===== src/rtl/instr_fetch_unit_if.sv =====
// Fetch-unit bus bundle: instruction-memory request/response plus the decoder issue handshake.
// The master side is the fetch unit; the slave side is the memory/decoder environment.
interface instr_fetch_unit_if;
    localparam int unsigned ADDR_W  = 8;
    localparam int unsigned INSTR_W = 19;

    logic               imem_req;
    logic [ADDR_W-1:0]  imem_addr;
    logic [INSTR_W-1:0] imem_rdata;
    logic               imem_ack;

    logic [INSTR_W-1:0] instr;
    logic               instr_valid;
    logic               instr_ready;

    logic               branch;
    logic               jump;
    logic               call;
    logic               ret;
    logic               cond;

    modport master (
        output imem_req,
        output imem_addr,
        input  imem_rdata,
        input  imem_ack,
        output instr,
        output instr_valid,
        input  instr_ready,
        input  branch,
        input  jump,
        input  call,
        input  ret,
        input  cond
    );

    modport slave (
        input  imem_req,
        input  imem_addr,
        output imem_rdata,
        output imem_ack,
        input  instr,
        input  instr_valid,
        output instr_ready,
        output branch,
        output jump,
        output call,
        output ret,
        output cond
    );
endinterface


===== src/rtl/instr_fetch_unit.sv =====
// Instruction fetch unit: fetches from instruction memory at PC, issues to the decoder,
// and resolves sequential/branch/jump/call/ret next-PC with a 4-entry return stack.
module instr_fetch_unit (
    input  logic               clk,
    input  logic               rst_n,
    instr_fetch_unit_if.master bus,
    output logic [2:0]         sp,
    output logic               fault
);
    localparam int unsigned ADDR_W      = 8;
    localparam int unsigned INSTR_W     = 19;
    localparam int unsigned STACK_DEPTH = 4;
    localparam int unsigned SP_W        = 3;
    localparam int unsigned SP_IDX_W    = 2;

    localparam logic [1:0] IDLE  = 2'd0;
    localparam logic [1:0] FETCH = 2'd1;
    localparam logic [1:0] ISSUE = 2'd2;
    localparam logic [1:0] HALT  = 2'd3;

    logic [1:0]                         state_q, state_d;
    logic [ADDR_W-1:0]                  pc_q, pc_d;
    logic [SP_W-1:0]                    sp_q, sp_d;
    logic [STACK_DEPTH-1:0][ADDR_W-1:0] stack_q, stack_d;
    logic [INSTR_W-1:0]                 instr_q, instr_d;
    logic                               instr_valid_q, instr_valid_d;
    logic                               imem_req_q, imem_req_d;
    logic                               fault_q, fault_d;

    logic [ADDR_W-1:0]   pc_inc;
    logic [ADDR_W-1:0]   target;
    logic [ADDR_W-1:0]   stack_top;
    logic [SP_IDX_W-1:0] push_idx;
    logic [SP_IDX_W-1:0] pop_idx;
    logic                stack_full;
    logic                stack_empty;

    // Next-PC candidates and stack pointers; PC arithmetic wraps modulo 256.
    always_comb begin
        pc_inc      = pc_q + ADDR_W'(1);
        target      = instr_q[ADDR_W-1:0];
        push_idx    = SP_IDX_W'(sp_q);
        pop_idx     = SP_IDX_W'(sp_q - SP_W'(1));
        stack_top   = stack_q[pop_idx];
        stack_full  = (sp_q == SP_W'(STACK_DEPTH));
        stack_empty = (sp_q == SP_W'(0));
    end

    // Next-state, datapath and registered-output decode.
    always_comb begin
        state_d = state_q;
        pc_d    = pc_q;
        sp_d    = sp_q;
        stack_d = stack_q;
        instr_d = instr_q;
        fault_d = fault_q;

        case (state_q)
            IDLE: begin
                state_d = FETCH;
            end
            FETCH: begin
                if (bus.imem_ack) begin
                    instr_d = bus.imem_rdata;
                    state_d = ISSUE;
                end
            end
            ISSUE: begin
                if (bus.instr_ready) begin
                    state_d = FETCH;
                    if (bus.ret) begin
                        if (stack_empty) begin
                            fault_d = 1'b1;
                            state_d = HALT;
                        end else begin
                            pc_d = stack_top;
                            sp_d = sp_q - SP_W'(1);
                        end
                    end else if (bus.call) begin
                        if (stack_full) begin
                            fault_d = 1'b1;
                            state_d = HALT;
                        end else begin
                            stack_d[push_idx] = pc_inc;
                            sp_d              = sp_q + SP_W'(1);
                            pc_d              = target;
                        end
                    end else if (bus.jump || (bus.branch && bus.cond)) begin
                        pc_d = target;
                    end else begin
                        pc_d = pc_inc;
                    end
                end
            end
            HALT: begin
                state_d = HALT;
            end
            default: begin
                state_d = IDLE;
            end
        endcase

        // Request and valid are registered images of the state being entered.
        imem_req_d    = (state_d == FETCH);
        instr_valid_d = (state_d == ISSUE);
    end

    always_ff @(posedge clk or negedge rst_n) begin
        if (!rst_n) begin
            state_q       <= IDLE;
            pc_q          <= '0;
            sp_q          <= '0;
            stack_q       <= '0;
            instr_q       <= '0;
            instr_valid_q <= 1'b0;
            imem_req_q    <= 1'b0;
            fault_q       <= 1'b0;
        end else begin
            state_q       <= state_d;
            pc_q          <= pc_d;
            sp_q          <= sp_d;
            stack_q       <= stack_d;
            instr_q       <= instr_d;
            instr_valid_q <= instr_valid_d;
            imem_req_q    <= imem_req_d;
            fault_q       <= fault_d;
        end
    end

    assign bus.imem_req    = imem_req_q;
    assign bus.imem_addr   = pc_q;
    assign bus.instr       = instr_q;
    assign bus.instr_valid = instr_valid_q;
    assign sp              = sp_q;
    assign fault           = fault_q;

endmodule


===== src/flat_wrapper.sv =====
// flat-port wrapper written by rule: the top's interface ports become plain ports
module instr_fetch_unit_flat 
  (clk, rst_n, sp, fault, bus_imem_req, bus_imem_addr, bus_imem_rdata, bus_imem_ack, bus_instr, bus_instr_valid, bus_instr_ready, bus_branch, bus_jump, bus_call, bus_ret, bus_cond);
  instr_fetch_unit_if bus_i ();
  input  logic clk;
  input  logic rst_n;
  output logic [2:0] sp;
  output logic fault;
  output wire logic [$bits(bus_i.imem_req)-1:0] bus_imem_req;
  output wire logic [$bits(bus_i.imem_addr)-1:0] bus_imem_addr;
  input wire logic [$bits(bus_i.imem_rdata)-1:0] bus_imem_rdata;
  input wire logic [$bits(bus_i.imem_ack)-1:0] bus_imem_ack;
  output wire logic [$bits(bus_i.instr)-1:0] bus_instr;
  output wire logic [$bits(bus_i.instr_valid)-1:0] bus_instr_valid;
  input wire logic [$bits(bus_i.instr_ready)-1:0] bus_instr_ready;
  input wire logic [$bits(bus_i.branch)-1:0] bus_branch;
  input wire logic [$bits(bus_i.jump)-1:0] bus_jump;
  input wire logic [$bits(bus_i.call)-1:0] bus_call;
  input wire logic [$bits(bus_i.ret)-1:0] bus_ret;
  input wire logic [$bits(bus_i.cond)-1:0] bus_cond;
  assign bus_imem_req = bus_i.imem_req;
  assign bus_imem_addr = bus_i.imem_addr;
  assign bus_i.imem_rdata = bus_imem_rdata;
  assign bus_i.imem_ack = bus_imem_ack;
  assign bus_instr = bus_i.instr;
  assign bus_instr_valid = bus_i.instr_valid;
  assign bus_i.instr_ready = bus_instr_ready;
  assign bus_i.branch = bus_branch;
  assign bus_i.jump = bus_jump;
  assign bus_i.call = bus_call;
  assign bus_i.ret = bus_ret;
  assign bus_i.cond = bus_cond;
  instr_fetch_unit u_core (.clk(clk), .rst_n(rst_n), .bus(bus_i), .sp(sp), .fault(fault));
endmodule

===== config.mk =====
export PLATFORM = ihp-sg13g2
export DESIGN_NAME = instr_fetch_unit_flat
export DESIGN_NICKNAME = d
export VERILOG_FILES = /design/src/rtl/instr_fetch_unit_if.sv /design/src/rtl/instr_fetch_unit.sv /design/src/flat_wrapper.sv
export SDC_FILE = /design/constraint.sdc
export NUM_CORES = 1
export LEC_CHECK = 0
export BUFFER_PORTS_ARGS = -buffer_cell sg13g2_buf_1
export CELL_PAD_IN_SITES_DETAIL_PLACEMENT = 0
export CELL_PAD_IN_SITES_GLOBAL_PLACEMENT = 2
export CORE_UTILIZATION = 39
export CTS_CLUSTER_DIAMETER = 50
export CTS_CLUSTER_SIZE = 5
export DETAILED_ROUTE_END_ITERATION = 10
export GPL_TIMING_DRIVEN = 0
export HOLD_SLACK_MARGIN = 0.02
export PLACE_DENSITY = 0.79
export SETUP_SLACK_MARGIN = 0.15
export SYNTH_ARGS = -nofsm -noshare
export SYNTH_HDL_FRONTEND = slang
export SYNTH_SLANG_ARGS = --single-unit

===== constraint.sdc =====
create_clock -name clk -period 1.26 [get_ports clk]
set_input_delay 0.126 -clock clk [delete_from_list [all_inputs] [get_ports clk]]
set_output_delay 0.126 -clock clk [all_outputs]
set_load 0.02 [all_outputs]

### Word level (Yosys, flattened, before mapping)

Cells that the tools add are included.

* $add $sub $neg: 3
* $mul: 0
* div/mod/pow operators: 0
* $lt $le $gt $ge: 3
* equality and inequality tests: 10
* shift-type cells: 0
* mux-type cells: 25
* bitwise operators: 2
* reductions and logical operators: 12

Operator list (count)
* two-way mux 8 bit: 7
* bitwise mux 32 bit: 1
* binary-select mux 8 bit (select 2 bit): 1
* demux 8 bit (select 2 bit): 1
* AND reduction 5 bit: 3
* two-way mux 2 bit: 6
* two-way mux 3 bit: 4
* adder 8 x 1 -> 8 bit (second input constant): 1
* one-hot mux 2 bit (4 select lines): 1
* equality test 2 bit (second input constant): 3
* < comparator 2 x 3 -> 1 bit (second input constant): 2
* equality test 2 x 1 -> 1 bit (second input constant): 2
* two-way mux 1 bit: 4
* != test 2 bit (second input constant): 2
* AND reduction 4 bit: 1
* nonzero test 2 bit: 2
* adder 3 x 1 -> 3 bit (second input constant): 1
* equality test 3 bit (second input constant): 1
* logical NOT 3 bit: 1
* != test 3 bit (second input constant): 1
* subtractor 3 x 1 -> 3 bit (second input constant): 1
* greater-or-equal comparator 2 x 1 -> 1 bit (second input constant): 1
* logical AND 1 bit: 2
* logical NOT 2 bit: 1
* 4 further kinds: 5

* register bits: 67
* bits in latches: 0
* bits in writable memories: 0
* bits in read-only memories: 0
* bits of input ports: 28
* output and inout port bits: 33
* word-level logic and storage cells: 66
* memories: 0

### Depth between registers and ports, before layout

* depth after elaboration: 7
* mapped depth: 8
* mapped depth without buffers: 5

### Least setup slack after synthesis

Ideal clock, no wire load.

* kind: register to register
* start: register u_core.pc_q[0], in the netlist u_core.bus.imem_addr[0]
* end: register u_core.pc_q[7], in the netlist u_core.bus.imem_addr[7]
* arrival time: 1.006 ns
* data required time: 1.141 ns
* setup slack: 0.135 ns
* cell stages (with the launch flop): 6
* path buffers: 0
* clock period less this slack: 1.125 ns
* cells stage by stage: dfrbpq_1 -> nand3_1 -> nor3_1 -> xnor2_1 -> a221oi_1 -> a21o_1

* word-level cells in the longest chain between the ends: 4

Ends and longest elaborated chain
* start: declaration: line instr_fetch_unit.sv:22 `logic [ADDR_W-1:0] pc_q, pc_d;`
* start signal: assignment: line instr_fetch_unit.sv:120 `pc_q <= pc_d;`
* adder 8 x 1 -> 8 bit: line instr_fetch_unit.sv:40 `pc_inc = pc_q + ADDR_W'(1);`
* two-way mux 8 bit: line instr_fetch_unit.sv:88 `end else if (bus.jump || (bus.branch && bus.cond)) begin`
* two-way mux 8 bit: line instr_fetch_unit.sv:79 `end else if (bus.call) begin`
* two-way mux 8 bit: line instr_fetch_unit.sv:71 `if (bus.ret) begin`

No other way between the ends.
A chain may end at the register's enable or synchronous reset.

### Worst setup path after layout

* start: register u_core.state_q[0]
* end: register u_core.sp_q[2], in the netlist u_core.sp[2]

* word-level cells in the longest chain between the ends: 2

Ends and longest elaborated chain
* start: declaration: line instr_fetch_unit.sv:21 `logic [1:0] state_q, state_d;`
* start signal: assignment: line instr_fetch_unit.sv:119 `state_q <= state_d;`
* equality test 2 bit: line instr_fetch_unit.sv:58 `case (state_q)`
* AND reduction 5 bit (no source line)
* end signal: assignment: line instr_fetch_unit.sv:121 `sp_q <= sp_d;`
* end: declaration: line instr_fetch_unit.sv:23 `logic [SP_W-1:0] sp_q, sp_d;`

No other way between the ends.

==> metrics <==
Placement Cell Area=6370 um^2; Pleak=436 nW; clk buf depth=2; n_taps=0; status=complete, but fails checks; cts bufs inserted=17; final wirelength=13200 um; initial antenna violation count=0; Final Wtd Congestion=0.511; Clock Skew=0.00310 ns; sequential-to-total area share from yosys stat=57.2%; fin crit share=93.1%; Syn. warnings=1; top cell type's share of synthesized area=57.2%; worst min path class=in -> reg; fmax=853 MHz; RSZ-0062 raised after global routing=true; Die H=156 um; clock latency on the worst-skew pair=0.33 ns; Tightest Pin Transition=0.318 ns; Comb power frac=14.0%; P&R area growth vs syn=44.7%; total number of vias=2696; vias in the first global route=2859; Worst R2R Path Depth=11; CP Class=reg -> reg; All-Layer GR Usage=7.44%; CTS tree=built; critical path startpoint category=register; die width=156 um; clock-pin slew on the worst setup and hold paths=0.03 ns; Setup crit end=u_core.sp[2]$_DFFE_PN0P_; max-cap viol count=0; Ports=61; Critical path origin=u_core.state_q[0]$_DFF_PN0_; max-fanout violation count=1; sequential power share=58.2%; # diodes=0; Slew Viols, Final=0; Internal Power=4.55 mW; post-layout min period=1.17 ns; Cell Pwr Density=686 nW/um^2; failing checks=max-fanout violations; TritonRoute pass-1 iters=4; Main synth FF type=dfrbpq_1; synthesized cell area=5740 um^2; WL/cell=28.2 um; GRT overflow=0; CP arrival=1.38 ns; Core ar.=14200 um^2; sw frac=20.2%; clock power share=27.9%; DP HPWL=9040 um; post-synth top area cell=dfrbpq_1; Avg Vias per Cell=5.75; Initial Utilization=40.5%; CP endpoint kind=register; post-synth cell types=31; final setup margin=0.0872 ns; pre-CTS setup slack=-0.511 ns; clock sink count=67; critical path peak fanout=6; htree depth=4; dominant cells by area after synthesis=dfrbpq_1 (57%), mux2_1 (7.9%), a21oi_1 (5.4%); Root Buffer=buf_4; drt first-iter violations=105; Final Hold Viols=0; DRC=0; Antenna Nets Post-Route=0; first-pass GRT wire length=20000 um; Crit Reg-Reg Endpoint=u_core.sp[2]$_DFFE_PN0P_; Row Count=31; Worst R2R Start=u_core.state_q[0]$_DFF_PN0_; share of cells above drive strength 1=24.3%; Synth Net Count=310; Max VDD drop=0.00978 V; Critical Path RT=1.47 ns; final-report setup violation count=0; buffers added on ports=59; switching pwr=1.15 mW; largest net degree at the start of global routing=17; Reg2Reg Setup Slack=0.09 ns; nets=486; die area=24400 um^2; Yosys reg bits=67; syn_area_per_cell=20.4 um^2; Max-slew headroom=87.3%; Post-Syn Instances=282; design area=8310 um^2
[per-stage QoR]
stage | hold slack, ns | setup TNS [ns] | utilization, % | cells | power [mW]
6_report | 0.0494 | 0 | 58.6 | 469 | 5.70
5_1_grt | 0.0627 | 0 | 58.6 | 469 | 5.92
4_1_cts | 0.0300 | 0 | 54.9 | 449 | 5.69
3_5_place_dp | 0.281 | -9.20 | 44.9 | 366 | 4.01
3_3_place_gp | 0.277 | -50.10 | 43.6 | 341 | 4.00
2_1_floorplan | 0.212 | 0 | - | 282 | 3.73
[repair_timing]
action | in CTS | in global routing
resized for setup | 58 | 53
endpoints found under the setup margin | 52 | 45
pin swaps | 15 | 9
hold buffers | 21 | 0
hold endpoints to repair | 21 | 0
setup buffers | 32 | 20
[state kept, by name, indices dropped and copies added, names as in the netlist]
name                    count
u_core.sp                   3
u_core.bus.imem_req         1
u_core.bus.instr_valid      1
u_core.state_q              2
u_core.fault                1
u_core.bus.instr           19
u_core.stack_q             32
u_core.bus.imem_addr        8
[power by group through the flow]
stage	Sequential (mW)	Clock [mW]	Combinational, mW
after floorplan	3.43	0	0.291
after global placement	3.35	0	0.654
after detailed placement	3.34	0	0.670
after CTS	3.32	1.62	0.746
after global routing	3.34	1.71	0.866
final	3.32	1.59	0.796
[routing by layer]
layer	wire, um	vias up	global-route usage [%]
Metal5	0	-	0
Metal4	115	0	0
Metal2	7670	1253	19.0
Metal1	-	1417	-
Metal3	5420	26	11.6
[cells in the mapped netlist (all sizes together) (2+ instances only)]
library cell / number
a21oi: 38
and3: 2
nand2b: 7
nand2: 11
dfrbpq: 67
nor2: 35
nor2b: 2
nand3: 5
nor3: 6
o21ai: 9
nand4: 3
a221oi: 2
mux4: 8
a22oi: 6
a21o: 6
or2: 4
xnor2: 7
buf: 18
mux2: 26
nand3b: 3
inv: 14
[critical path: stages (launching register included)]
cell	delay, ns
dfrbpq_2	0.19
nand3b_1	0.10
buf_4	0.09
buf_8	0.08
nor2_2	0.05
buf_1	0.08
buf_1	0.07
buf_1	0.07
buf_1	0.07
buf_1	0.08
and3_1	0.12
nor3_1	0.04
[final cells by class]
type | instances | area [um^2]
fill | 729 | 5860
clock inverter | 13 | 70.8
sequential | 67 | 3290
multi-input combinational | 183 | 2380
clock buffer | 17 | 392
inverter | 14 | 78.0
buffer | 18 | 334
timing repair buffer | 157 | 1760
[logic make-up (layout without fill, tap and decap cells)]
group	Yosys count	after routing	synth area share, %
AND/OR/NAND/NOR	80	80	12.1
XOR/XNOR	8	8	2.02
buffers and inverters	32	219	4.36
AO/OA/AOI/OAI	61	61	10.8
flip-flops	67	67	57.2
multiplexers	34	34	13.6
[layout by cell type, fill, tap and decap left out, types with 10 or more instances in the layout]
cell           instances
buf_1                110
dfrbpq_1              61
buf_8                 34
inv_1                 26
mux2_1                25
a21oi_2               24
dlygate4sd3_1         21
nor2_1                19
nor2_2                16
a21oi_1               14
buf_2                 12
nand2_1               10
[worst min-delay path by stage]
stage                                         from                               end  cells past startpoint
after floorplan                       bus_imem_ack       u_core.state_q[0]$_DFF_PN0_                      1
after global placement    u_core.fault$_DFFE_PN0P_          u_core.fault$_DFFE_PN0P_                      1
after detailed placement  u_core.fault$_DFFE_PN0P_          u_core.fault$_DFFE_PN0P_                      1
after CTS                          bus_instr_ready  u_core.bus.instr_valid$_DFF_PN0_                      4
after global routing               bus_instr_ready  u_core.bus.instr_valid$_DFF_PN0_                      4
final                              bus_instr_ready  u_core.bus.instr_valid$_DFF_PN0_                      4
(Power assumes the default switching activity.)
